File: src/rtl/pixel_stream_proc.sv
// pixel_stream_proc: frame-based pixel stream processor.
// Accepts packed multi-channel pixels over valid/ready and applies a per-frame
// operation (pass, invert, grayscale, threshold). Output pixels carry
// start/end-of-line and start/end-of-frame markers. Two pipeline stages share
// a single enable, so a stalled output freezes the whole pipe with no bubbles.
module pixel_stream_proc #(
  parameter int DATA_WIDTH = 8,
  parameter int CHANNELS   = 3,
  parameter int DIM_WIDTH  = 16
) (
  input  logic                           clk,
  input  logic                           reset,
  input  logic [DIM_WIDTH-1:0]           cfg_width,
  input  logic [DIM_WIDTH-1:0]           cfg_height,
  input  logic [1:0]                     cfg_mode,
  input  logic [DATA_WIDTH-1:0]          cfg_threshold,
  input  logic                           start,
  output logic                           busy,
  output logic                           done,
  input  logic                           s_valid,
  output logic                           s_ready,
  input  logic [CHANNELS*DATA_WIDTH-1:0] s_data,
  output logic                           m_valid,
  input  logic                           m_ready,
  output logic [CHANNELS*DATA_WIDTH-1:0] m_data,
  output logic                           m_sof,
  output logic                           m_eof,
  output logic                           m_sol,
  output logic                           m_eol
);

  localparam int PW = CHANNELS * DATA_WIDTH;
  localparam logic [DATA_WIDTH-1:0] MAX = '1;

  typedef enum logic [1:0] {IDLE, RUN, DRAIN} state_t;

  state_t                state_reg;
  logic [DIM_WIDTH-1:0]  width_reg, height_reg;
  logic [DIM_WIDTH-1:0]  col_reg, line_reg;
  logic [1:0]            mode_reg;
  logic [DATA_WIDTH-1:0] thr_reg;
  logic                  busy_reg, done_reg;

  // Stage 1: raw pixel, its gray level and the markers
  logic                  s1_valid_reg;
  logic [PW-1:0]         s1_data_reg;
  logic [DATA_WIDTH-1:0] s1_gray_reg;
  logic                  s1_sof_reg, s1_eof_reg, s1_sol_reg, s1_eol_reg;

  // Stage 2: output registers
  logic                  m_valid_reg;
  logic [PW-1:0]         m_data_reg;
  logic                  m_sof_reg, m_eof_reg, m_sol_reg, m_eol_reg;

  logic                  en, accept, out_hs;
  logic                  col_last, line_last;
  logic [DATA_WIDTH-1:0] gray_next;
  logic [PW-1:0]         out_next;
  logic                  thr_hit;

  assign en        = !m_valid_reg || m_ready;
  assign s_ready   = (state_reg == RUN) && en;
  assign accept    = s_valid && s_ready;
  assign out_hs    = m_valid_reg && m_ready;
  assign col_last  = (col_reg == width_reg - DIM_WIDTH'(1));
  assign line_last = (line_reg == height_reg - DIM_WIDTH'(1));
  assign thr_hit   = (s1_gray_reg >= thr_reg);

  assign busy    = busy_reg;
  assign done    = done_reg;
  assign m_valid = m_valid_reg;
  assign m_data  = m_data_reg;
  assign m_sof   = m_sof_reg;
  assign m_eof   = m_eof_reg;
  assign m_sol   = m_sol_reg;
  assign m_eol   = m_eol_reg;

  // Gray level: (c0 + 2*c1 + c2) / 4, falling back to c0 for 1- or 2-channel pixels
  generate
    if (CHANNELS >= 3) begin : g_gray3
      logic [DATA_WIDTH+1:0] gray_sum;
      assign gray_sum = {2'b00, s_data[0 +: DATA_WIDTH]}
                      + {1'b0, s_data[DATA_WIDTH +: DATA_WIDTH], 1'b0}
                      + {2'b00, s_data[2*DATA_WIDTH +: DATA_WIDTH]};
      assign gray_next = gray_sum[DATA_WIDTH+1:2];
    end else begin : g_gray1
      assign gray_next = s_data[0 +: DATA_WIDTH];
    end
  endgenerate

  // Per-channel output operation; an alpha channel (index 3) is never modified
  genvar gi;
  generate
    for (gi = 0; gi < CHANNELS; gi++) begin : g_ch
      logic [DATA_WIDTH-1:0] ch_val, res_val;
      assign ch_val = s1_data_reg[gi*DATA_WIDTH +: DATA_WIDTH];
      if (gi == 3) begin : g_alpha
        assign res_val = ch_val;
      end else begin : g_color
        // Select the channel result according to the latched frame mode
        always_comb begin
          res_val = ch_val;
          case (mode_reg)
            2'd1:    res_val = MAX - ch_val;
            2'd2:    res_val = s1_gray_reg;
            2'd3:    res_val = thr_hit ? MAX : '0;
            default: res_val = ch_val;
          endcase
        end
      end
      assign out_next[gi*DATA_WIDTH +: DATA_WIDTH] = res_val;
    end
  endgenerate

  // Frame control FSM: configuration latch, position counters, busy/done
  always_ff @(posedge clk or posedge reset) begin
    if (reset) begin
      state_reg  <= IDLE;
      width_reg  <= '0;
      height_reg <= '0;
      mode_reg   <= '0;
      thr_reg    <= '0;
      col_reg    <= '0;
      line_reg   <= '0;
      busy_reg   <= 1'b0;
      done_reg   <= 1'b0;
    end else begin
      done_reg <= 1'b0;
      case (state_reg)
        IDLE: begin
          if (start) begin
            width_reg  <= cfg_width;
            height_reg <= cfg_height;
            mode_reg   <= cfg_mode;
            thr_reg    <= cfg_threshold;
            col_reg    <= '0;
            line_reg   <= '0;
            if (cfg_width == '0 || cfg_height == '0) begin
              done_reg <= 1'b1;
            end else begin
              state_reg <= RUN;
              busy_reg  <= 1'b1;
            end
          end
        end
        RUN: begin
          if (accept) begin
            if (col_last) begin
              col_reg  <= '0;
              line_reg <= line_reg + DIM_WIDTH'(1);
              if (line_last) state_reg <= DRAIN;
            end else begin
              col_reg <= col_reg + DIM_WIDTH'(1);
            end
          end
        end
        DRAIN: begin
          if (out_hs && m_eof_reg) begin
            done_reg  <= 1'b1;
            busy_reg  <= 1'b0;
            state_reg <= IDLE;
          end
        end
        default: state_reg <= IDLE;
      endcase
    end
  end

  // Two-stage datapath; both stages advance together on en
  always_ff @(posedge clk or posedge reset) begin
    if (reset) begin
      s1_valid_reg <= 1'b0;
      s1_data_reg  <= '0;
      s1_gray_reg  <= '0;
      s1_sof_reg   <= 1'b0;
      s1_eof_reg   <= 1'b0;
      s1_sol_reg   <= 1'b0;
      s1_eol_reg   <= 1'b0;
      m_valid_reg  <= 1'b0;
      m_data_reg   <= '0;
      m_sof_reg    <= 1'b0;
      m_eof_reg    <= 1'b0;
      m_sol_reg    <= 1'b0;
      m_eol_reg    <= 1'b0;
    end else if (en) begin
      s1_valid_reg <= accept;
      s1_data_reg  <= s_data;
      s1_gray_reg  <= gray_next;
      s1_sof_reg   <= accept && (col_reg == '0) && (line_reg == '0);
      s1_eof_reg   <= accept && col_last && line_last;
      s1_sol_reg   <= accept && (col_reg == '0);
      s1_eol_reg   <= accept && col_last;
      m_valid_reg  <= s1_valid_reg;
      m_data_reg   <= out_next;
      m_sof_reg    <= s1_sof_reg;
      m_eof_reg    <= s1_eof_reg;
      m_sol_reg    <= s1_sol_reg;
      m_eol_reg    <= s1_eol_reg;
    end
  end

endmodule

File: config.mk
export PLATFORM = ihp-sg13g2
export DESIGN_NAME = pixel_stream_proc
export DESIGN_NICKNAME = d
export VERILOG_FILES = /design/src/rtl/pixel_stream_proc.sv
export SDC_FILE = /design/constraint.sdc
export NUM_CORES = 1
export LEC_CHECK = 0
export BUFFER_PORTS_ARGS = -buffer_cell sg13g2_buf_2
export CELL_PAD_IN_SITES_DETAIL_PLACEMENT = 1
export CELL_PAD_IN_SITES_GLOBAL_PLACEMENT = 1
export CORE_ASPECT_RATIO = 2
export CORE_MARGIN = 22
export CORE_UTILIZATION = 40
export DETAILED_ROUTE_END_ITERATION = 16
export PLACE_DENSITY = 0.74
export REMOVE_ABC_BUFFERS = 1
export SLEW_MARGIN = 20
export SYNTH_ARGS = -nofsm -noshare
export SYNTH_HDL_FRONTEND = slang
export SYNTH_SLANG_ARGS = --single-unit
export TNS_END_PERCENT = 50
File: constraint.sdc
create_clock -name clk -period 9 [get_ports clk]
set_clock_uncertainty 0.05 [all_clocks]
set_input_delay 2.7 -clock clk [delete_from_list [all_inputs] [get_ports clk]]
set_output_delay 2.7 -clock clk [all_outputs]
set_load 0.005 [all_outputs]
Word-level counts from Yosys, hierarchy flattened:

Index checks and enable logic that the tools add are counted.

* flip-flop bits (word level): 144
* output and inout bits: 32

* reduce and logical (&&, ||, !) cells: 23
* multiplexer cells: 26
* $add $sub $neg: 9
* $lt $le $gt $ge: 1
* eq/ne operators: 13

Operators with widths (count)
* $mux W16: 5
* $pmux W8 S3: 3
* $logic_not A16 Y1: 4
* $pmux W16 S2: 2
* $add A16 B1 Y16 const B: 2
* $eq A16 B16 Y1: 2
* $sub A16 B1 Y16 const B: 2
* $sub A8 B8 Y8 const A: 3
* $mux W2: 6
* $ne A2 B2 Y1 const B: 6
* $add A10 B8 Y10: 1
* $add A8 B9 Y10: 1
* $ge A8 B8 Y1: 1
* $logic_and A1 B1 Y1: 8
* $mux W8: 1
* $reduce_and A4 Y1: 2
* $eq A2 B2 Y1 const B: 3
* $mux W1: 6
* $pmux W2 S3: 1
* $reduce_and A6 Y1: 1
* $eq A2 B1 Y1 const B: 2
* $pmux W1 S2: 2
* $reduce_bool A2 Y1: 2
* $reduce_and A3 Y1: 1
* other kinds (4): 5

Depth between registers and ports, before layout:

Gate-level depths: netlist of run 1.

* word-level depth: 6
* mapped depth: 14
* mapped depth without buffers: 10

Worst setup path before layout of run 1:

No wires, ideal clock.

* path kind: input-to-output
* start point: input port m_ready
* end point: output port s_ready
* data required time: 6250 ps
* buffers on the path: 2
* arrival time: 3132 ps
* stages: 4
* slack: 3118 ps
* cells stage by stage: nor2b_1 buf_1 buf_1 nor2_1

* word-level cells in the longest chain between the ends: 2

Ends and longest elaborated chain
* start: declaration: RTL line 24 `input logic m_ready,`
* $logic_or A1 B1 Y1: RTL line 61 `assign en = !m_valid_reg || m_ready;`
* $logic_and A1 B1 Y1: RTL line 62 `assign s_ready = (state_reg == RUN) && en;`
* end: declaration: RTL line 21 `output logic s_ready,`

Every way passes these cells.

Worst setup path after layout of run 1:

Ends and elaborated chain as after synthesis.

==> results of run 1 <==
[synthesized netlist by cell type, drive strengths merged]
master  count  area share [%]
inv        76             2.7
nand4      17             1.2
nor3       20             1.2
nand2b     12            0.70
and4        5            0.48
or2         9            0.54
or3         3            0.26
nor4       38             2.9
a22oi      39             2.7
o21ai     141             8.2
a21o       19             1.6
nor2       73             3.4
a221oi      7            0.65
buf        84             5.2
mux2       48             5.6
nand3      20             1.2
nor2b      22             1.3
a21oi      41             2.4
xor2       22             2.1
dfrbpq    144              45
or4         2            0.19
and3        8            0.65
and2       22             1.3
nand3b      5            0.41
xnor2      38             3.5
nand2      90             4.2
[per-stage QoR]
step	hold WS (ns)	setup WS (ns)	cell area, sq um	total power, mW	cells
after CTS	0.236	3.02	17900	2.08	1174
after global routing	0.251	2.94	17900	2.15	1174
final	0.236	3.04	17900	2.06	1174
after global placement	0.223	3.05	16300	1.29	1109
after detailed placement	0.228	3.02	16300	1.30	1109
after floorplan	0.213	2.50	14700	1.19	921
[final cells by class]
cell class              instances  area, sq um
multi-input cells             701         7270
clock buffers                  49         1500
fillers                      2697        20500
repair buffers                188         1550
clock inverters                16         87.1
flip-flops and latches        144         7050
inverters                      76          414
[worst reg2reg max path, stage by stage, from the launching register on]
cell and delay [ns]:
dfrbpq_1 0.26, or4_1 0.27, nor4_2 0.28, nand4_1 0.33
mux2_1 0.21, nor4_2 0.07, nor3_2 0.21, buf_1 0.21
and3_1 0.24, and3_1 0.16, mux2_1 0.16, o21ai_1 0.07
[metal layers]
layer   share of wire [%]  track usage (%)  vias to the layer above  wire [um]
Metal4                2.9            0.236                        0        998
Metal5                  0                0                        -          0
Metal2                 63             23.7                     3352      21500
Metal3                 34             9.51                      118      11600
Metal1                  -                -                     3900          -
[kinds of logic (layout without fill, tap and decap cells)]
kind of cell,count (synthesis),in the layout
and+or+nand+nor,346,346
AOI/OAI and AO/OA,247,247
buffers and inverters,160,329
DFF,144,144
xor gates and xnor gates,60,60
muxes,48,48
[power by group through the flow]
stage	sequential [mW]	combinational, mW	clock [mW]
2_1_floorplan	1.02	0.170	0
3_3_place_gp	1.03	0.265	0
3_5_place_dp	1.03	0.273	0
4_1_cts	1.03	0.275	0.774
5_1_grt	1.03	0.307	0.807
6_report	1.02	0.271	0.768
[path summary, 6_finish.rpt]
check	slack, ns	cells after the start	to	startpoint
setup / recovery	3.04	4	s_ready	m_ready
hold / removal	0.24	2	m_valid$_DFFE_PP0P_	s1_valid_reg$_DFFE_PP0P_
setup reg to reg	6.36	11	line_reg[10]$_DFFE_PP0P_	width_reg[2]$_DFFE_PP0P_
hold reg to reg	0.24	2	m_valid$_DFFE_PP0P_	s1_valid_reg$_DFFE_PP0P_
max in group asynchronous	5.30	6	s1_data_reg[16]$_DFFE_PP0P_	reset
min in group asynchronous	2.58	2	busy$_DFFE_PP0P_	reset
==> run_results.csv, run 1 <==
group,metric,value,unit
cells_and_area,area.growth.synth_to_final,15.0,%
hold_path,hold_path.class,"reg2reg",
sta,period_minus_slack,5.96,ns
flow_run,drv.max_cap_violation_count,0,
power,clkPwrFrac,37.2,%
cts,numCtsBuffers,49,
worst_setup_path,path_cells,"buf_2 -> nor2b_1 -> nor2_1 -> buf_2",
global_route,grt.total_usage,7.91,%
worst_setup_path,delay_heaviest_family_cp,"simple AND/OR/NAND/NOR gates",
worst_setup_path,critical_path.endpoint_type,"output pin",
cts,clock_tree.htree_level_count,5,
global_route,grt_first_pass_wirelength,53600,um
power,switching_share,21.2,%
worst_setup_path,worst-endpoint-arrival,3.21,ns
outcome,status,"complete, but fails checks",
sta,timing.setup.tns,0,ns
cells_and_area,mostFrequentLayoutCells,"dfrbpq_1 (144), o21ai_1 (141), buf_2 (102)",
routing,drc,0,
routing,drt.antenna.violating_nets,0,
worst_setup_path,worstSetupStartpointType,"input port",
yosys,synth_compound_gate_area_share,15.6,%
routing,route.detailed.wl_per_inst,29.1,um
place,dpl.hpwl,27100,um
yosys,main_combinational_cell_family_by_area_after_synthesis,"simple AND/OR/NAND/NOR gates",
yosys,mean_instance_size_in_the_synthesized_netlist,15.5,sq um
power,seq_power_share,49.6,%
global_route,grt_pass1_vias,7626,
power,pwr-share-comb,13.2,%
power,power.ir.vdd_worst,0.00143,V
yosys,mappedNetlistArea,15500,sq um
worst_setup_path,cp_data_required_time,6.25,ns
cts,cts.path.max_buffers,3,
sta,drv_slew,0,
cts,cts_resized,0,
outcome,failed_checks,"fanout limit",
place,place.port_buffers,102,
sta,max_fanout_violation_count,1,
worst_setup_path,critical_path.max_fanout,8,
sta,worst_pin_slew,0.459,ns
cells_and_area,layout_commonest_cell,"dfrbpq_1",
yosys,synth_seq_area_share,45.4,%
worst_setup_path,criticalPathCategory,"in2out",
cts,clock_sink_count,144,
cts,cts_tree,"built",
floorplan,n_tap_cell,0,
yosys,post_synth_xor_area_fraction,5.60,%
global_route,antenna_found_initial,0,
worst_setup_path,crit_top_cell,"buf_2",
floorplan,row_count,73,
power,pwr_density_cell,115,nW/um^2
cts,cts_root_buffer,"buf_8",
worst_setup_path,critical_path.max_stage_delay,0.26,ns
cells_and_area,num_antenna_cells,0,
global_route,grt_max_degree,17,
power,netSwitchingPower,0.438,mW
routing,drt_iter0_markers,349,
yosys,synth.ff_latch_count,144,
yosys,synth_cells,1005,
floorplan,floorplan.initialDensity,40.5,%
cells_and_area,final_layout_size_suffix_gt1_share,14.1,%
sta,share_of_the_cycle_needed_by_the_critical_path_after_routing,66.3,%
global_route,grt_overflow,0,
floorplan,floorplan.die_area,59200,sq um
yosys,ys.warnings.count,1,
floorplan,dieWidth,183,um
yosys,post_synth_mux_area_share,5.63,%
sta,max_freq,168,MHz
routing,drt-pass1-iter-count,4,
routing,detailroute.via_count,7370,
sta,max_transition_margin,81.7,%
power,power_leakage,1270,nW
cells_and_area,layout.nets,1231,
worst_setup_path,cpMaxStageDelayCell,"nor2b_1",
sta,setup_violations,0,
sta,timing_hold_violations_final,0,
cells_and_area,final_core_util,46.5,%
cts,cts.repair_timing.setup_buffer_count,0,
cts,postCtsHoldBufs,0,
worst_setup_path,path_buf_inv,2,
sta,setup_repair_after_global_routing_missed_its_margin,"false",
place,gp_congestion,0.507,
routing,total_length_of_routed_wires,34200,um
floorplan,io_pins,103,
yosys,yosysUniqueCellTypes,40,
power,internal_power,1.62,mW
cts,clk-insertion-delay-late,0.37,ns
floorplan,core_area,38400,sq um
yosys,synthSimpleGateAreaFrac,20.0,%
routing,route.detailed.vias_per_inst,6.28,
cts,clk_pin_slew,0.02,ns
floorplan,die_height,323,um
Note: power is estimated with default switching activity, not from simulation.
==> run 2: changes to the inputs <==
--- a/config.mk
+++ b/config.mk
@@ -5,6 +5,7 @@
 export SDC_FILE = /design/constraint.sdc
 export NUM_CORES = 1
 export LEC_CHECK = 0
+export ABC_AREA = 1
 export BUFFER_PORTS_ARGS = -buffer_cell sg13g2_buf_2
 export CELL_PAD_IN_SITES_DETAIL_PLACEMENT = 1
 export CELL_PAD_IN_SITES_GLOBAL_PLACEMENT = 1
@@ -12,7 +13,7 @@
 export CORE_MARGIN = 22
 export CORE_UTILIZATION = 40
 export DETAILED_ROUTE_END_ITERATION = 16
-export PLACE_DENSITY = 0.74
+export PLACE_DENSITY = 0.79
 export REMOVE_ABC_BUFFERS = 1
 export SLEW_MARGIN = 20
 export SYNTH_ARGS = -nofsm -noshare
==> constraint.sdc (replaced) <==
create_clock -name clk -period 5.45 [get_ports clk]
set_clock_uncertainty 0.05 [all_clocks]
set_input_delay 1.635 -clock clk [delete_from_list [all_inputs] [get_ports clk]]
set_output_delay 1.635 -clock clk [all_outputs]
set_load 0.005 [all_outputs]
==> run 2 against run 1 <==
Compared with the run above:
- the flow still finishes with violations (fanout limit)
- register-to-register slack worse by 3.8 ns
- cell area down 4.4%
- sequential power up 100%
- routed wire length down 8.0%
- worst hold slack better by 0.00069 ns
- clock-buffer cell count unchanged
- highest routed layer unchanged
- synthesized area down 6.7%
- flip-flop and latch count unchanged
- via count down 5.7%
- critical endpoint unchanged
- sequential share of layout area up 1.8 points
==> run_results.csv, run 2 <==
group,metric,value,unit
sta,drv_slew,0,
cts,clk_pin_slew,0.03,ns
yosys,yosysMostFrequentCell,"nand2_1",
hold_path,worst_hold_path.num_cells,2,
yosys,synth_seq_area_share,48.6,%
place,gp_congestion,0.501,
sta,worst_pin_slew,0.532,ns
cells_and_area,num_antenna_cells,0,
routing,drt-pass1-iter-count,5,
cells_and_area,final_layout_size_suffix_gt1_share,14.6,%
global_route,grt_max_degree,17,
power,pwr_density_cell,251,nW/um^2
worst_setup_path,regToRegStartpoint,"width_reg[1]$_DFFE_PP0P_",
place,dpl.hpwl,24800,um
worst_setup_path,worst-endpoint-arrival,2.14,ns
routing,route.detailed.wl_per_inst,26.3,um
power,clkPwrFrac,29.7,%
cells_and_area,layout_commonest_cell,"nand2_1",
yosys,yosysUniqueCellTypes,30,
yosys,yosys-top-cells-count,"nand2_1 (163), dfrbpq_1 (144), inv_1 (138)",
worst_setup_path,path_cells,"buf_2 -> nor2b_1 -> nor2_1 -> buf_2",
sta,max_transition_margin,78.8,%
global_route,grt_pass1_vias,7209,
yosys,ys.warnings.count,1,
yosys,mean_instance_size_in_the_synthesized_netlist,14.5,sq um
place,post-place-ws,1.63,ns
worst_setup_path,r2r_slack,2.57,ns
cts,clk-insertion-delay-late,0.37,ns
routing,drt_iter0_markers,312,
cts,clock_sink_count,144,
cts,cts_resized,0,
worst_setup_path,crit_top_cell,"buf_2",
sta,share_of_the_cycle_needed_by_the_critical_path_after_routing,70.1,%
flow_run,drv.max_cap_violation_count,0,
power,switching_share,25.8,%
cells_and_area,mostFrequentLayoutCells,"nand2_1 (163), inv_1 (154), dfrbpq_1 (144)",
cells_and_area,layout.area.seq,7050,sq um
worst_setup_path,critical_path.endpoint_type,"output pin",
power,pwr-share-comb,22.2,%
yosys,synthTopCellsByArea,"dfrbpq_1 (49%), nand2_1 (8.2%), a21oi_1 (6.8%), nor2_1 (6.0%), inv_1 (5.2%)",
global_route,grt.total_usage,7.82,%
yosys,dominantRegCellSynth,"dfrbpq_1",
yosys,yosys.area.top_type,"dfrbpq_1",
yosys,synth_cells,999,
sta,setup_repair_after_global_routing_missed_its_margin,"false",
cts,numCtsBuffers,49,
hold_path,min_delay_worst_endpoint,"thr_reg[0]$_DFFE_PP0P_",
place,place.port_buffers,102,
power,internal_power,3.19,mW
routing,dr_wl_metal3,10600,um
yosys,mappedNetlistArea,14500,sq um
cts,cts.path.max_buffers,3,
routing,drt-metal2-wl,20400,um
cells_and_area,layout.nets,1251,
cells_and_area,number_of_standard_cells_in_the_final_layout_excluding_fillers,1194,
power,power_leakage,1170,nW
worst_setup_path,worstSetupStartpointType,"input port",
cts,clock_tree.htree_level_count,5,
cells_and_area,multi_input_comb_area,6270,sq um
sta,max_fanout_violation_count,1,
hold_path,hold_path.startpoint,"thr_reg[0]$_DFFE_PP0P_",
power,netSwitchingPower,1.11,mW
worst_setup_path,cp_data_required_time,3.76,ns
routing,drt.antenna.violating_nets,0,
global_route,grt_first_pass_wirelength,49500,um
global_route,grt_overflow,0,
cts,cts_root_buffer,"buf_8",
routing,route.detailed.vias_per_inst,5.82,
routing,dr_wl_metal4,469,um
cts,cts_tree,"built",
power,seq_power_share,48.1,%
global_route,antenna_found_initial,0,
worst_setup_path,reg2reg_depth,19,
floorplan,io_pins,103,
cells_and_area,area.growth.synth_to_final,17.8,%
floorplan,n_tap_cell,0,
sta,period_minus_slack,3.82,ns
power,power.ir.vdd_worst,0.00303,V
worst_setup_path,criticalPathCategory,"in2out",
floorplan,row_count,71,
cells_and_area,layout.filler_cells,2579,
floorplan,die_height,313,um
yosys,synth.ff_latch_count,144,
place,placed_cells_incl_taps,1129,
hold_path,hold_path.class,"reg2reg",
outcome,failed_checks,"fanout limit",
routing,detailroute.via_count,6953,
worst_setup_path,critical_path.max_stage_delay,0.23,ns
outcome,status,"complete, but fails checks",
worst_setup_path,critical_path.max_fanout,8,
cts,cts.repair_timing.setup_buffer_count,0,
floorplan,core_area,36100,sq um
floorplan,floorplan.initialDensity,40.2,%
sta,max_freq,262,MHz
sta,setup_violations,0,
routing,total_length_of_routed_wires,31400,um
floorplan,floorplan.die_area,56000,sq um
sta,timing_hold_violations_final,0,
yosys,synth_top_cell_area_share,48.6,%
floorplan,dieWidth,179,um
routing,drc,0,
cts,postCtsHoldBufs,0,
worst_setup_path,cpMaxStageDelayCell,"nor2b_1",
worst_setup_path,critical_path.reg2reg.endpoint,"line_reg[14]$_DFFE_PP0P_",
sta,fin_ws,1.63,ns
run 2: changes by cell type after synthesis, sizes merged, moves of 19 or more:
cell and change:
a21oi +68, nor4 -25, nor2 +56, mux2 -34, nand2 +79, nor2b -19, inv +64, buf -46
a22oi -32, o21ai -86
run 2: power groups by stage:
stage | sequential [mW] | combinational [mW] | clock [mW]
floorplan | 2.05 | 0.650 | 0
global placement | 2.07 | 0.921 | 0
detailed placement | 2.08 | 0.957 | 0
CTS | 2.07 | 0.970 | 1.29
global route | 2.10 | 1.09 | 1.34
finish | 2.07 | 0.955 | 1.27
run 2: worst max-delay path: cells and delay by family:
kind                   cells  cell delay (ns)
buffers and inverters      2             0.16
AND/OR/NAND/NOR            2             0.34
run 2: worst max-delay path by stage:
stage	slack (ns)	cells past startpoint	start	endpoint
floorplan	-0.11	2	m_ready	s_ready
finish	1.63	4	m_ready	s_ready
CTS	1.61	4	m_ready	s_ready
detailed placement	1.63	4	m_ready	s_ready
global route	1.53	4	m_ready	s_ready
global placement	1.64	4	m_ready	s_ready
run 2: cells by family (layout without fill, tap and decap cells):
group | count (synthesis) | count (layout) | share of synthesized area, %
AOI/OAI and AO/OA | 181 | 181 | 11.7
xor gates and xnor gates | 54 | 54 | 5.40
buffers and inverters | 178 | 373 | 8.12
DFF | 144 | 144 | 48.6
muxes | 14 | 14 | 1.75
and+or+nand+nor | 428 | 428 | 24.4
run 2: layout make-up:
type	instances	area share (%)
repair buffers	168	8.22
clock inverters	16	0.510
flip-flops and latches	144	41.3
multi-input cells	677	36.7
clock buffers	49	8.80
inverters	140	4.48
run 2: metal layers:
metal	GRT usage [%]	part of all wire [%]	vias to the layer above
Metal2	23.7	65	3154
Metal5	0	0	-
Metal4	0.0484	1.5	0
Metal3	9.21	34	81
Metal1	-	-	3718
run 2: per-stage QoR:
stage / power, mW / hold slack [ns] / area (sq um) / setup TNS (ns) / utilization, %
after CTS: 4.33 / 0.238 / 17100 / 0 / 47.4
after detailed placement: 3.04 / 0.232 / 15500 / 0 / 43.0
final: 4.29 / 0.236 / 17100 / 0 / 47.4
after global routing: 4.52 / 0.256 / 17100 / 0 / 47.4
after global placement: 2.99 / 0.229 / 15500 / 0 / 43.0
after floorplan: 2.70 / 0.218 / 14100 / -0.110 / -
==> run 3: changes to the inputs <==
--- a/config.mk
+++ b/config.mk
@@ -5,7 +5,7 @@
 export SDC_FILE = /design/constraint.sdc
 export NUM_CORES = 1
 export LEC_CHECK = 0
-export ABC_AREA = 1
+export ABC_AREA = 0
 export BUFFER_PORTS_ARGS = -buffer_cell sg13g2_buf_2
 export CELL_PAD_IN_SITES_DETAIL_PLACEMENT = 1
 export CELL_PAD_IN_SITES_GLOBAL_PLACEMENT = 1
@@ -13,7 +13,7 @@
 export CORE_MARGIN = 22
 export CORE_UTILIZATION = 40
 export DETAILED_ROUTE_END_ITERATION = 16
-export PLACE_DENSITY = 0.79
+export PLACE_DENSITY = 0.77
 export REMOVE_ABC_BUFFERS = 1
 export SLEW_MARGIN = 20
 export SYNTH_ARGS = -nofsm -noshare
==> constraint.sdc (replaced) <==
create_clock -name clk -period 3.5 [get_ports clk]
set_clock_uncertainty 0.05 [all_clocks]
set_input_delay 1.05 -clock clk [delete_from_list [all_inputs] [get_ports clk]]
set_output_delay 1.05 -clock clk [all_outputs]
set_load 0.005 [all_outputs]
==> run 3 against run 2 <==
Compared with the run above:
- the run still ends with fanout limit unresolved
- core utilization shrank 0.59 points
- register-to-register slack got worse by 1.9 ns
- clock power increased by 56%
- critical path type is now in2reg
- highest routed layer unchanged
==> run_results.csv, run 3 (synthesis gave the netlist of run 1 again) <==
group,metric,value,unit
power,pwr-share-comb,13.3,%
power,pwr_density_cell,296,nW/um^2
floorplan,io_pins,103,
cts,clk_pin_slew,0.02,ns
power,seq_power_share,49.5,%
hold_path,hold_path.startpoint,"s1_valid_reg$_DFFE_PP0P_",
place,place.port_buffers,102,
global_route,grt_overflow,0,
cells_and_area,design_area,18000,sq um
outcome,status,"complete, but fails checks",
cts,cts_root_buffer,"buf_8",
cells_and_area,layout.nets,1242,
flow_run,drv.max_cap_violation_count,0,
worst_setup_path,critical_path.max_fanout,5,
cts,clock_tree.htree_level_count,5,
cts,numCtsBuffers,49,
power,power_leakage,1270,nW
worst_setup_path,critical_path.endpoint_type,"register",
cells_and_area,area.growth.synth_to_final,15.6,%
floorplan,floorplan.initialDensity,40.5,%
place,post_dp_cell_area,16400,sq um
worst_setup_path,critical_path.max_stage_delay,0.29,ns
routing,route.detailed.wl_per_inst,29.5,um
sta,drv_slew,0,
global_route,grt_max_degree,17,
power,clkPwrFrac,37.1,%
sta,max_fanout_violation_count,1,
power,power.ir.vdd_worst,0.00431,V
cts,clk-insertion-delay-late,0.38,ns
cells_and_area,layout_commonest_cell,"dfrbpq_1",
routing,drt.antenna.violating_nets,0,
sta,period_minus_slack,2.89,ns
worst_setup_path,worst-endpoint-arrival,3.09,ns
power,power,5.32,mW
sta,setup_repair_after_global_routing_missed_its_margin,"false",
worst_setup_path,cpMaxStageDelayCell,"a22oi_1",
global_route,grt.total_usage,8.02,%
sta,worst_pin_slew,0.466,ns
cells_and_area,final_core_util,46.8,%
hold_path,hold_path.class,"reg2reg",
floorplan,die_height,323,um
cells_and_area,num_antenna_cells,0,
cells_and_area,layout.filler_cells,2667,
outcome,failed_checks,"fanout limit",
cells_and_area,final_layout_size_suffix_gt1_share,14.3,%
worst_setup_path,regToRegStartpoint,"width_reg[0]$_DFFE_PP0P_",
floorplan,row_count,73,
routing,drt_iter0_markers,437,
floorplan,floorplan.die_area,59200,sq um
routing,route.detailed.vias_per_inst,6.44,
worst_setup_path,criticalPathCategory,"in2reg",
cells_and_area,mostFrequentLayoutCells,"dfrbpq_1 (144), o21ai_1 (141), buf_2 (105)",
global_route,grt_pass1_vias,7516,
cts,cts.path.max_buffers,3,
routing,detailroute.via_count,7632,
routing,total_length_of_routed_wires,35000,um
global_route,grt_first_pass_wirelength,53400,um
routing,drc,0,
power,switching_share,21.4,%
global_route,antenna_found_initial,0,
cts,postCtsHoldBufs,0,
worst_setup_path,cp_data_required_time,3.70,ns
place,gp_congestion,0.510,
floorplan,core_area,38400,sq um
sta,timing_hold_violations_final,0,
cts,cts_resized,0,
sta,setup_violations,0,
place,dpl.hpwl,27500,um
cts,clock_sink_count,144,
sta,max_transition_margin,81.4,%
worst_setup_path,cp-startpoint,"s_data[9]",
power,internal_power,4.18,mW
power,netSwitchingPower,1.14,mW
sta,max_freq,346,MHz
floorplan,dieWidth,183,um
cts,cts_tree,"built",
routing,drt-pass1-iter-count,4,
worst_setup_path,worstSetupStartpointType,"input port",
worst_setup_path,path_cells,"buf_2 -> xnor2_1 -> xnor2_1 -> o21ai_1 -> nand3_1 -> a22oi_1 -> a21oi_1 -> buf_1 -> or2_1 -> a221oi_1 -> a21oi_1 -> nand3b_1",
floorplan,n_tap_cell,0,
sta,share_of_the_cycle_needed_by_the_critical_path_after_routing,82.6,%
cts,cts.repair_timing.setup_buffer_count,0,
## run 3: final cells by class
class                           count  area (sq um)  area share, %
Multi-Input combinational cell    701          7270           40.4
Timing Repair Buffer              199          1640           9.14
Inverter                           76           414           2.30
Clock buffer                       49          1500           8.37
Sequential cell                   144          7050           39.3
Clock inverter                     16          87.1          0.485
## run 3: per-layer routing
layer,GRT usage (%),routed length [um],part of all wire (%),up-vias
Metal3,9.51,12000,34,157
Metal1,-,-,-,3918
Metal5,0,0,0,-
Metal2,24.2,21900,63,3557
Metal4,0.130,1060,3.0,0
## run 3: per-stage QoR
step | hold slack (ns) | TNS [ns] | instances | setup slack, ns
finish | 0.232 | 0 | 1185 | 0.610
global route | 0.252 | 0 | 1185 | 0.448
CTS | 0.235 | 0 | 1185 | 0.642
detailed placement | 0.235 | 0 | 1120 | 0.245
global placement | 0.229 | 0 | 1120 | 0.330
floorplan | 0.213 | -38.00 | 921 | -0.264
## run 3: critical path: cells and delay by family
kind                      cells  cell delay (ns)
and+or+nand+nor               3             0.48
AOI/OAI and AO/OA             5             1.07
xor gates and xnor gates      2             0.25
buffers and inverters         2             0.24
## run 3: worst paths after layout
path | slack, ns | cells past startpoint | end
setup / recovery | 0.61 | 12 | s1_gray_reg[6]$_DFFE_PP0P_
hold / removal | 0.23 | 2 | m_valid$_DFFE_PP0P_
setup reg to reg | 0.70 | 11 | line_reg[10]$_DFFE_PP0P_
hold reg to reg | 0.23 | 2 | m_valid$_DFFE_PP0P_
max in group asynchronous | 1.67 | 5 | s1_data_reg[6]$_DFFE_PP0P_
min in group asynchronous | 1.01 | 2 | m_valid$_DFFE_PP0P_
## run 3: power groups by stage
stage,Sequential [mW],Combinational [mW],Clock [mW]
5_1_grt,2.66,0.795,2.09
2_1_floorplan,2.63,0.438,0
4_1_cts,2.64,0.716,2.00
6_report,2.63,0.708,1.98
3_5_place_dp,2.65,0.708,0
3_3_place_gp,2.65,0.687,0
